File: config.mk
export PLATFORM = ihp-sg13g2
export DESIGN_NAME = week6_ex1_challenge_sweeper
export DESIGN_NICKNAME = d
export VERILOG_FILES = /design/src/rtl/week6_ex1_challenge_sweeper_pkg.sv /design/src/rtl/week6_ex1_challenge_fn.sv /design/src/rtl/week6_ex1_challenge_sweeper.sv
export SDC_FILE = /design/constraint.sdc
export NUM_CORES = 1
export LEC_CHECK = 0
export BUFFER_PORTS_ARGS = -buffer_cell sg13g2_buf_2
export CORE_AREA = 25 25 88 91
export DETAILED_ROUTE_END_ITERATION = 10
export DIE_AREA = 0 0 113 116
export PLACE_DENSITY = 0.75
export SKIP_LAST_GASP = 1
export SLEW_MARGIN = 20
export SYNTH_ARGS = -nofsm -noshare
export SYNTH_HDL_FRONTEND = slang
export SYNTH_SLANG_ARGS = --single-unit
export TNS_END_PERCENT = 5
File: constraint.sdc
create_clock -name clk -period 1.2 [get_ports clk]
set_input_delay 0.24 -clock clk [delete_from_list [all_inputs] [get_ports clk]]
set_output_delay 0.24 -clock clk [all_outputs]
set_load 0.02 [all_outputs]
File: src/rtl/week6_ex1_challenge_sweeper_pkg.sv
// rtl/week6_ex1_challenge_sweeper_pkg.sv - shared states, default width and MISR constants for the sweeper
package week6_ex1_challenge_sweeper_pkg;

  typedef enum logic [1:0] {
    ST_IDLE = 2'd0,
    ST_RUN  = 2'd1,
    ST_DONE = 2'd2
  } state_t;

  localparam int          DEFAULT_WIDTH = 7;
  localparam logic [15:0] MISR_POLY     = 16'h1021;  // x^16 + x^12 + x^5 + 1
  localparam logic [15:0] MISR_SEED     = 16'hFFFF;

  // One MISR step: shift left, feed back the top bit XORed with the incoming result bit.
  function automatic logic [15:0] misr_step(input logic [15:0] cur, input logic din);
    logic fb;
    fb = cur[15] ^ din;
    return {cur[14:0], 1'b0} ^ (fb ? MISR_POLY : 16'h0000);
  endfunction

endpackage

File: src/rtl/week6_ex1_challenge_fn.sv
// rtl/week6_ex1_challenge_fn.sv - combinational challenge function: OR of pair ANDs, XOR top bit for odd WIDTH
module week6_ex1_challenge_fn #(
  parameter int WIDTH = 7
) (
  input  logic [WIDTH-1:0] v,
  output logic             y
);

  always_comb begin
    logic acc;
    acc = 1'b0;
    for (int i = 0; i < WIDTH / 2; i++) begin
      acc = acc | (v[2*i] & v[2*i+1]);
    end
    if ((WIDTH % 2) == 1) begin
      acc = acc ^ v[WIDTH-1];
    end
    y = acc;
  end

endmodule

File: src/rtl/week6_ex1_challenge_sweeper.sv
// rtl/week6_ex1_challenge_sweeper.sv - exhaustive challenge-function sweeper; CHALLENGE_SIG_EN adds a 16-bit MISR signature
module week6_ex1_challenge_sweeper
  import week6_ex1_challenge_sweeper_pkg::*;
#(
  parameter int WIDTH = DEFAULT_WIDTH
) (
  input  logic             clk,
  input  logic             rst_n,
  input  logic             start,
  input  logic             hold,
  output logic [WIDTH-1:0] vec,
  output logic             y,
  output logic [WIDTH:0]   ones_count,
  output logic             busy,
  output logic             done
`ifdef CHALLENGE_SIG_EN
  ,
  output logic [15:0]      sig
`endif
);

  state_t state_q;
  state_t state_d;
  logic   f_out;
  logic   step;
  logic   last;
  logic   load;

  week6_ex1_challenge_fn #(
    .WIDTH(WIDTH)
  ) u_fn (
    .v(vec),
    .y(f_out)
  );

  assign step = (state_q == ST_RUN) && !hold;
  assign last = (vec == {WIDTH{1'b1}});
  assign load = (state_q != ST_RUN) && start;

  always_ff @(posedge clk or negedge rst_n) begin
    if (!rst_n) begin
      state_q <= ST_IDLE;
    end else begin
      state_q <= state_d;
    end
  end

  always_comb begin
    state_d = state_q;
    case (state_q)
      ST_IDLE: if (start) state_d = ST_RUN;
      ST_RUN:  if (step && last) state_d = ST_DONE;
      ST_DONE: if (start) state_d = ST_RUN;
      default: state_d = ST_IDLE;
    endcase
  end

  // vec wraps to zero naturally on the final evaluation.
  always_ff @(posedge clk or negedge rst_n) begin
    if (!rst_n) begin
      vec        <= '0;
      y          <= 1'b0;
      ones_count <= '0;
    end else if (load) begin
      vec        <= '0;
      y          <= 1'b0;
      ones_count <= '0;
    end else if (step) begin
      vec        <= vec + 1'b1;
      y          <= f_out;
      ones_count <= ones_count + (WIDTH+1)'(f_out);
    end
  end

`ifdef CHALLENGE_SIG_EN
  always_ff @(posedge clk or negedge rst_n) begin
    if (!rst_n) begin
      sig <= MISR_SEED;
    end else if (load) begin
      sig <= MISR_SEED;
    end else if (step) begin
      sig <= misr_step(sig, f_out);
    end
  end
`endif

  assign busy = (state_q == ST_RUN);
  assign done = (state_q == ST_DONE);

endmodule

==> results.toml, run 1 <==
[critical_path]
cp_max_fo = 6
critPathArrivalTime_ps = 1260
critPathKind = "reg2reg"
critPathRequiredTime_ps = 1290
end_kind = "flop"
startpoint_type = "flop"

[die]
num_rows = 17
die_area_sq_um = 13100
start_util_pct = 41.2
die_w_um = 113
die_h_um = 116
tap_cells = 0
pin_count = 22
core_sq_um = 4010

[detailed_routing]
via_per_inst = 5.70
antenna_left = 0
vias = 752
dr.pass1.iters = 4
drc = 0
drt_iter0_drc = 73
wire_per_inst_um = 25.1
wl_mm = 3.31

[global_route]
grt.total_usage_pct = 3.84
antenna_found_initial = 0
grt_pass1_wl_mm = 5.33
grt-ovfl-total = 0
grt_pass1_vias = 809
grt_max_degree = 9

[placement]
place_area_sq_um = 1890
gp_congestion = 0.483
dp_hpwl_mm = 2.61
placedCellCount = 124
io_buffers = 21

[sta]
period_share_pct = 98.1
rsz0062_at_grt = "yes"
drv_fanout = 0
hold_viol = 0
skew_ps = 7.13
period_minus_slack_ps = 1180
relSlewSlack_pct = 87.4
maxSlewViolCount = 0
tightest_slew_ps = 315
final-setup-viol-count = 0
timing.fmax_mhz = 849

[run_status]
status = "completed"

[pwr]
cellPowerDensity_nw_per_um2 = 1230
totalPowerFinal_w = 0.00240
vdd_ir_drop_max_uv = 8330
p_leak_nw = 136

[finish]
num_antenna_cells = 0
fin_cells = 132
stdcell_area_sq_um = 1950
layout_common_cells = "buf_2, dfrbpq_1, nor2_1, nand2_1, buf_1"
final_util_pct = 48.6
area_growth_pct = 18.0
final_common_cell = "buf_2"
drive_above_1_share_pct = 21.2
nNetsFinal = 136
fill_cells = 244

[clocking]
cts_root_buffer = "buf_2"
cts_tree = "built"
path_clk_slew_ps = 60
clk_path_buf_depth = 2
htree_levels = 2
ctsResizeCount = 0
cts_hold_buf = 0
numCtsBuffers = 5
cts_sinks = 18
clkLatencyLatePin_ps = 200

[hold_path]
min_path_type = "in2async"

[yosys]
syn-cell-area_sq_um = 1650
ys_ff_latch = 18
syn_nets = 100
syn_area_per_cell_sq_um = 17.2
yosysWarningCount = 1
synthFlopType = "dfrbpq_1"
synthCells = 96
synthDistinctLibCells = 24
yosysSeqAreaShare_pct = 53.4

[flow_run]
cap_violations = 0
-- state kept, by name (all words and copies together), names as in the netlist --
signal      cells
state_q         2
y               1
vec             7
ones_count      8
-- final timing paths --
check                       start            end  slack (ps)  depth (start not counted)
max                        vec[1]  ones_count[6]          20                          5
min                         rst_n  ones_count[4]         220                          1
max reg2reg                vec[1]  ones_count[6]          20                          5
min reg2reg                     y              y         310                          2
max in group asynchronous   rst_n              y         670                          2
min in group clk            start     state_q[0]         250                          3
-- area by class of cell --
cell class	instances	area (sq um)	area share (%)
inverter	5	27.2	1.40
clock inverter	2	10.9	0.559
timing repair buffer	31	263	13.5
sequential	18	882	45.3
multi-input combinational	71	720	37.0
clock buffer	5	45.4	2.33
-- through the flow --
step,worst slack [ps],setup TNS (ps),hold WS [ps]
5_1_grt,-85.2,-243,201
6_report,22.4,0,222
3_3_place_gp,89.5,0,301
3_5_place_dp,30.6,0,312
2_1_floorplan,111,0,324
4_1_cts,3.10,0,217
-- cell usage after synthesis (3+ instances only) --
| library cell | instances | share of area [%] |
|---|---|---|
| dfrbpq_1 | 18 | 53 |
| nor2_1 | 15 | 6.6 |
| nand2_1 | 10 | 4.4 |
| xnor2_1 | 6 | 5.3 |
| inv_1 | 5 | 1.6 |
| a21oi_1 | 4 | 2.2 |
| mux2_1 | 4 | 4.4 |
| nand2b_1 | 4 | 2.2 |
| nand3_1 | 4 | 2.2 |
| nor4_1 | 4 | 2.6 |
| and2_1 | 3 | 1.6 |
| nor2b_1 | 3 | 1.6 |
-- routing by layer --
| metal | GRT usage, % | wire [um] | vias to the layer above |
|---|---|---|---|
| Metal4 | 0 | 75 | 0 |
| Metal2 | 10.0 | 1870 | 333 |
| Metal1 | - | - | 405 |
| Metal3 | 5.74 | 1360 | 14 |
| Metal5 | 0 | 0 | - |
-- cell families (layout without fill, tap and decap cells) --
| family | count (synthesis) | in the layout | share of synthesized area (%) |
|---|---|---|---|
| AOI/OAI and AO/OA | 9 | 9 | 5.49 |
| xor gates and xnor gates | 8 | 8 | 7.03 |
| buffers and inverters | 7 | 43 | 2.97 |
| DFF | 18 | 18 | 53.4 |
| muxes | 4 | 4 | 4.40 |
| and+or+nand+nor | 50 | 50 | 26.7 |
-- what timing repair did --
action                                  in CTS  in global routing
setup buffers                                0                  1
endpoints found under the setup margin       1                  7
hold endpoints to repair                     0                  0
pin swaps                                    1                  1
-- critical path, stage by stage (launching register included) --
cell and delay, ps:
dfrbpq_1 230, a22oi_1 140, a21oi_1 150, nor4_1 290, nand2_1 120, mux2_1 140
-- power by group --
group / switching [W] / internal (W) / total (W)
clock: 0.000139 / 0.0000878 / 0.000227
combinational: 0.000505 / 0.000365 / 0.000870
sequential: 0.000136 / 0.00117 / 0.00130
Note: power is estimated with default switching activity, not from simulation.
==> inputs of run 2 (changes only) <==
--- a/config.mk
+++ b/config.mk
@@ -6,10 +6,12 @@
 export NUM_CORES = 1
 export LEC_CHECK = 0
 export BUFFER_PORTS_ARGS = -buffer_cell sg13g2_buf_2
+export CAP_MARGIN = 20
 export CORE_AREA = 25 25 88 91
+export CTS_CLUSTER_SIZE = 5
 export DETAILED_ROUTE_END_ITERATION = 10
 export DIE_AREA = 0 0 113 116
-export PLACE_DENSITY = 0.75
+export PLACE_DENSITY_LB_ADDON = 0.15
 export SKIP_LAST_GASP = 1
 export SLEW_MARGIN = 20
 export SYNTH_ARGS = -nofsm -noshare
==> results.toml, run 2 (synthesis results as in run 1) <==
[placement]
gp_congestion = 0.497
io_buffers = 21
dp_hpwl_mm = 2.50

[sta]
rsz0062_at_grt = "yes"
maxSlewViolCount = 0
period_share_pct = 92.4
tightest_slew_ps = 293
relSlewSlack_pct = 88.3
hold_viol = 0
timing.fmax_mhz = 902
skew_ps = 5.35
whs_ps = 230
period_minus_slack_ps = 1110
final-setup-viol-count = 0
drv_fanout = 0

[critical_path]
critPathArrivalTime_ps = 1200
r2r_end = "ones_count[6]"
crit_end = "ones_count[6]"
critPathKind = "reg2reg"
cp-startpoint = "state_q[1]"
reg2reg_from = "state_q[1]"
rr_worst_depth = 6
reg2reg_slack_ps = 90
critPathRequiredTime_ps = 1290
startpoint_type = "flop"
cp_max_fo = 7
end_kind = "flop"

[global_route]
antenna_found_initial = 0
grt_pass1_vias = 806
grt-ovfl-total = 0
grt_max_degree = 9
grt.total_usage_pct = 3.63
grt_pass1_wl_mm = 4.92

[detailed_routing]
drc = 0
wl_mm = 3.16
vias = 740
drt_iter0_drc = 36
dr.pass1.iters = 4
via_per_inst = 5.44
antenna_left = 0
wire_per_inst_um = 23.2

[clocking]
cts_sinks = 18
cts_root_buffer = "buf_2"
cts_tree = "built"
htree_levels = 2
cts_hold_buf = 0
path_clk_slew_ps = 60
clk_path_buf_depth = 2
clkLatencyLatePin_ps = 200
postCtsSetupBuffers = 0
numCtsBuffers = 5

[die]
tap_cells = 0
die_area_sq_um = 13100
num_rows = 17
start_util_pct = 41.2
die_w_um = 113
pin_count = 22
die_h_um = 116
core_sq_um = 4010

[finish]
layout_common_cells = "buf_2, dfrbpq_1, nor2_1, buf_1, nand2_1"
nNetsFinal = 140
regMostFlops = "ones_count"
top_regs = "ones_count x8, vec x7, state_q x2"
drive_above_1_share_pct = 24.3
num_antenna_cells = 0
largest_register_ffs = 8
area_growth_pct = 21.8
final_common_cell = "buf_2"

[pwr]
cellPowerDensity_nw_per_um2 = 1210
vdd_ir_drop_max_uv = 7810
totalPowerFinal_w = 0.00242
p_leak_nw = 132

[flow_run]
cap_violations = 0

[hold_path]
min_path_type = "in2async"

[run_status]
status = "completed"
-- run 2: cell count changes in the layout (fill, tap and decap cells not counted), sizes merged --
cell	change
buf	+4
-- run 2: critical path: stages (launching register included) --
cell and delay, ps:
dfrbpq_1 190, nand2b_2 150, or2_1 160, nor4_2 170
buf_1 120, nand2_1 70, mux2_1 140
-- run 2: how the worst min path moves through the flow --
stage | end | depth (start not counted)
2_1_floorplan | state_q[0] | 2
3_3_place_gp | y | 2
3_5_place_dp | y | 2
4_1_cts | ones_count[5] | 1
5_1_grt | ones_count[5] | 1
6_report | ones_count[5] | 1
-- run 2: timing repair --
action / CTS / global route
endpoints found under the setup margin: 0 / 3
gates resized for setup: 0 / 4
endpoints found under the hold margin: 0 / 0
-- run 2: area by class of cell --
| type | instances | area [sq um] |
|---|---|---|
| clock buffers | 5 | 45.4 |
| clock inverters | 2 | 10.9 |
| fillers | 243 | 2000 |
| inverters | 5 | 27.2 |
| multi-input cells | 71 | 751 |
| flip-flops and latches | 18 | 882 |
| repair buffers | 35 | 294 |
-- run 2: through the flow --
stage / cell area, sq um / cells / worst slack (ps) / TNS, ps / util [%]
floorplan: 1650 / 96 / 111 / 0 / -
global placement: 1920 / 129 / 114 / 0 / 48.0
detailed placement: 1920 / 129 / 68.0 / 0 / 48.0
CTS: 1980 / 136 / 44.7 / 0 / 49.4
global route: 2010 / 136 / -15.3 / -24.5 / 50.1
finish: 2010 / 136 / 90.8 / 0 / 50.1
-- run 2: layer usage --
layer   up-vias  routed length, um  track usage [%]
Metal5        -                  0                0
Metal4        0                 28                0
Metal3        6               1380             5.63
Metal2      320               1750             9.25
Metal1      414                  -                -
-- run 2: power breakdown --
group	switching (W)	total [W]	internal, W
registers	0.000130	0.00130	0.00117
clock network	0.000135	0.000223	0.0000876
logic	0.000519	0.000902	0.000383
total	0.000784	0.00242	0.00164
==> inputs of run 3 (changes only) <==
==> constraint.sdc (replaced) <==
create_clock -name clk -period 1.3 [get_ports clk]
set_input_delay 0.26 -clock clk [delete_from_list [all_inputs] [get_ports clk]]
set_output_delay 0.26 -clock clk [all_outputs]
set_load 0.02 [all_outputs]
==> results.toml, run 3 (synthesis results as in run 1) <==
[placement]
dp_slack_ps = 138
dp_hpwl_mm = 2.42
io_buffers = 21
gp_congestion = 0.497

[pwr]
p_leak_nw = 138
vdd_ir_drop_max_uv = 4670
cellPowerDensity_nw_per_um2 = 1130

[clocking]
clkLatencyLatePin_ps = 190
clk_path_buf_depth = 2
postCtsSetupBuffers = 0
ctsResizeCount = 0
cts_root_buffer = "buf_2"
cts_tree = "built"
path_clk_slew_ps = 60
cts_sinks = 18
numCtsBuffers = 5
htree_levels = 2
cts_hold_buf = 0

[detailed_routing]
antenna_left = 0
via_per_inst = 5.95
wirelength_metal2_mm = 1.56
wl_mm = 3.02
dr.pass1.iters = 4
wl_metal3_mm = 1.42
wire_per_inst_um = 23.6
drc = 0
drt_iter0_drc = 64
routed-wl-metal4_um = 38
vias = 762

[finish]
num_antenna_cells = 0
top_regs = "ones_count x8, vec x7, state_q x2"
final_common_cell = "buf_2"
nNetsFinal = 132
fill_cells = 248
regMostFlops = "ones_count"
drive_above_1_share_pct = 21.9
layout_common_cells = "buf_2, dfrbpq_1, nor2_1, nand2_1, inv_1"
largest_register_ffs = 8
area_growth_pct = 16.3

[global_route]
grt.total_usage_pct = 3.48
grt_pass1_wl_mm = 4.97
grt_pass1_vias = 795
grt_max_degree = 9
grt-ovfl-total = 0
antenna_found_initial = 0

[critical_path]
cpMaxStageDelayCell = "nor4_1"
path_cells = "a22oi_1 > a21oi_1 > nor4_1 > nand2_1 > mux2_1"
cp_max_fo = 7
path_delay_family = "simple AND/OR/NAND/NOR gates"
max_stage_delay_ps = 300
critPathKind = "reg2reg"
startpoint_type = "flop"
critPathRequiredTime_ps = 1380
crit_buf_inv = 0
critPathArrivalTime_ps = 1280
end_kind = "flop"

[hold_path]
min_path_type = "in2reg"

[sta]
drv_fanout = 0
period_share_pct = 92.3
fin_setup_tns_ps = 0
final-setup-viol-count = 0
relSlewSlack_pct = 87.2
timing.fmax_mhz = 834
hold_viol = 0
maxSlewViolCount = 0
period_minus_slack_ps = 1200
tightest_slew_ps = 321
setup_slack_ps = 100
skew_ps = 8.24
rsz0062_at_grt = "no"

[run_status]
status = "completed"

[die]
die_h_um = 116
core_sq_um = 4010
tap_cells = 0
num_rows = 17
start_util_pct = 41.2
pin_count = 22
die_area_sq_um = 13100
die_w_um = 113

[flow_run]
cap_violations = 0
-- run 3: stage by stage --
| stage | cells | total power (W) | instance area, sq um | util (%) | hold slack [ps] |
|---|---|---|---|---|---|
| final | 128 | 0.00217 | 1920 | 47.9 | 252 |
| after detailed placement | 121 | 0.00199 | 1860 | 46.5 | 291 |
| after global routing | 128 | 0.00232 | 1920 | 47.9 | 237 |
| after global placement | 121 | 0.00198 | 1860 | 46.5 | 287 |
| after CTS | 128 | 0.00220 | 1920 | 47.9 | 245 |
| after floorplan | 96 | 0.00169 | 1650 | - | 324 |
-- run 3: final cells by class --
class	instances	area, sq um	area share (%)
clock buffers	5	45.4	2.36
flip-flops and latches	18	882	45.9
multi-input cells	71	720	37.5
clock inverters	2	10.9	0.567
repair buffers	27	234	12.2
inverters	5	27.2	1.42
-- run 3: worst min-delay path, delay by kind of cell --
kind / cells / cell delay (ps)
buffers and inverters: 1 / 70
AO/OA/AOI/OAI: 1 / 40
AND/OR/NAND/NOR: 1 / 40
-- run 3: worst paths after layout --
| check | startpoint | endpoint | slack [ps] | cells after the start |
|---|---|---|---|---|
| max | vec[0] | ones_count[6] | 100 | 5 |
| min | start | state_q[0] | 250 | 3 |
| max reg2reg | vec[0] | ones_count[6] | 100 | 5 |
| min reg2reg | y | y | 300 | 2 |
| max in group asynchronous | rst_n | ones_count[7] | 680 | 2 |
| min in group asynchronous | rst_n | vec[2] | 300 | 1 |
-- run 3: per-layer routing --
metal	up-vias	track usage [%]	share of wire, %
Metal3	10	5.88	47
Metal5	-	0	0
Metal2	354	8.26	52
Metal1	398	-	-
Metal4	0	0	1.3
-- run 3: report_power, final --
group / switching [W] / internal, W
Clock: 0.000126 / 0.0000812
Combinational: 0.000399 / 0.000321
Sequential: 0.000162 / 0.00108
Total: 0.000687 / 0.00148
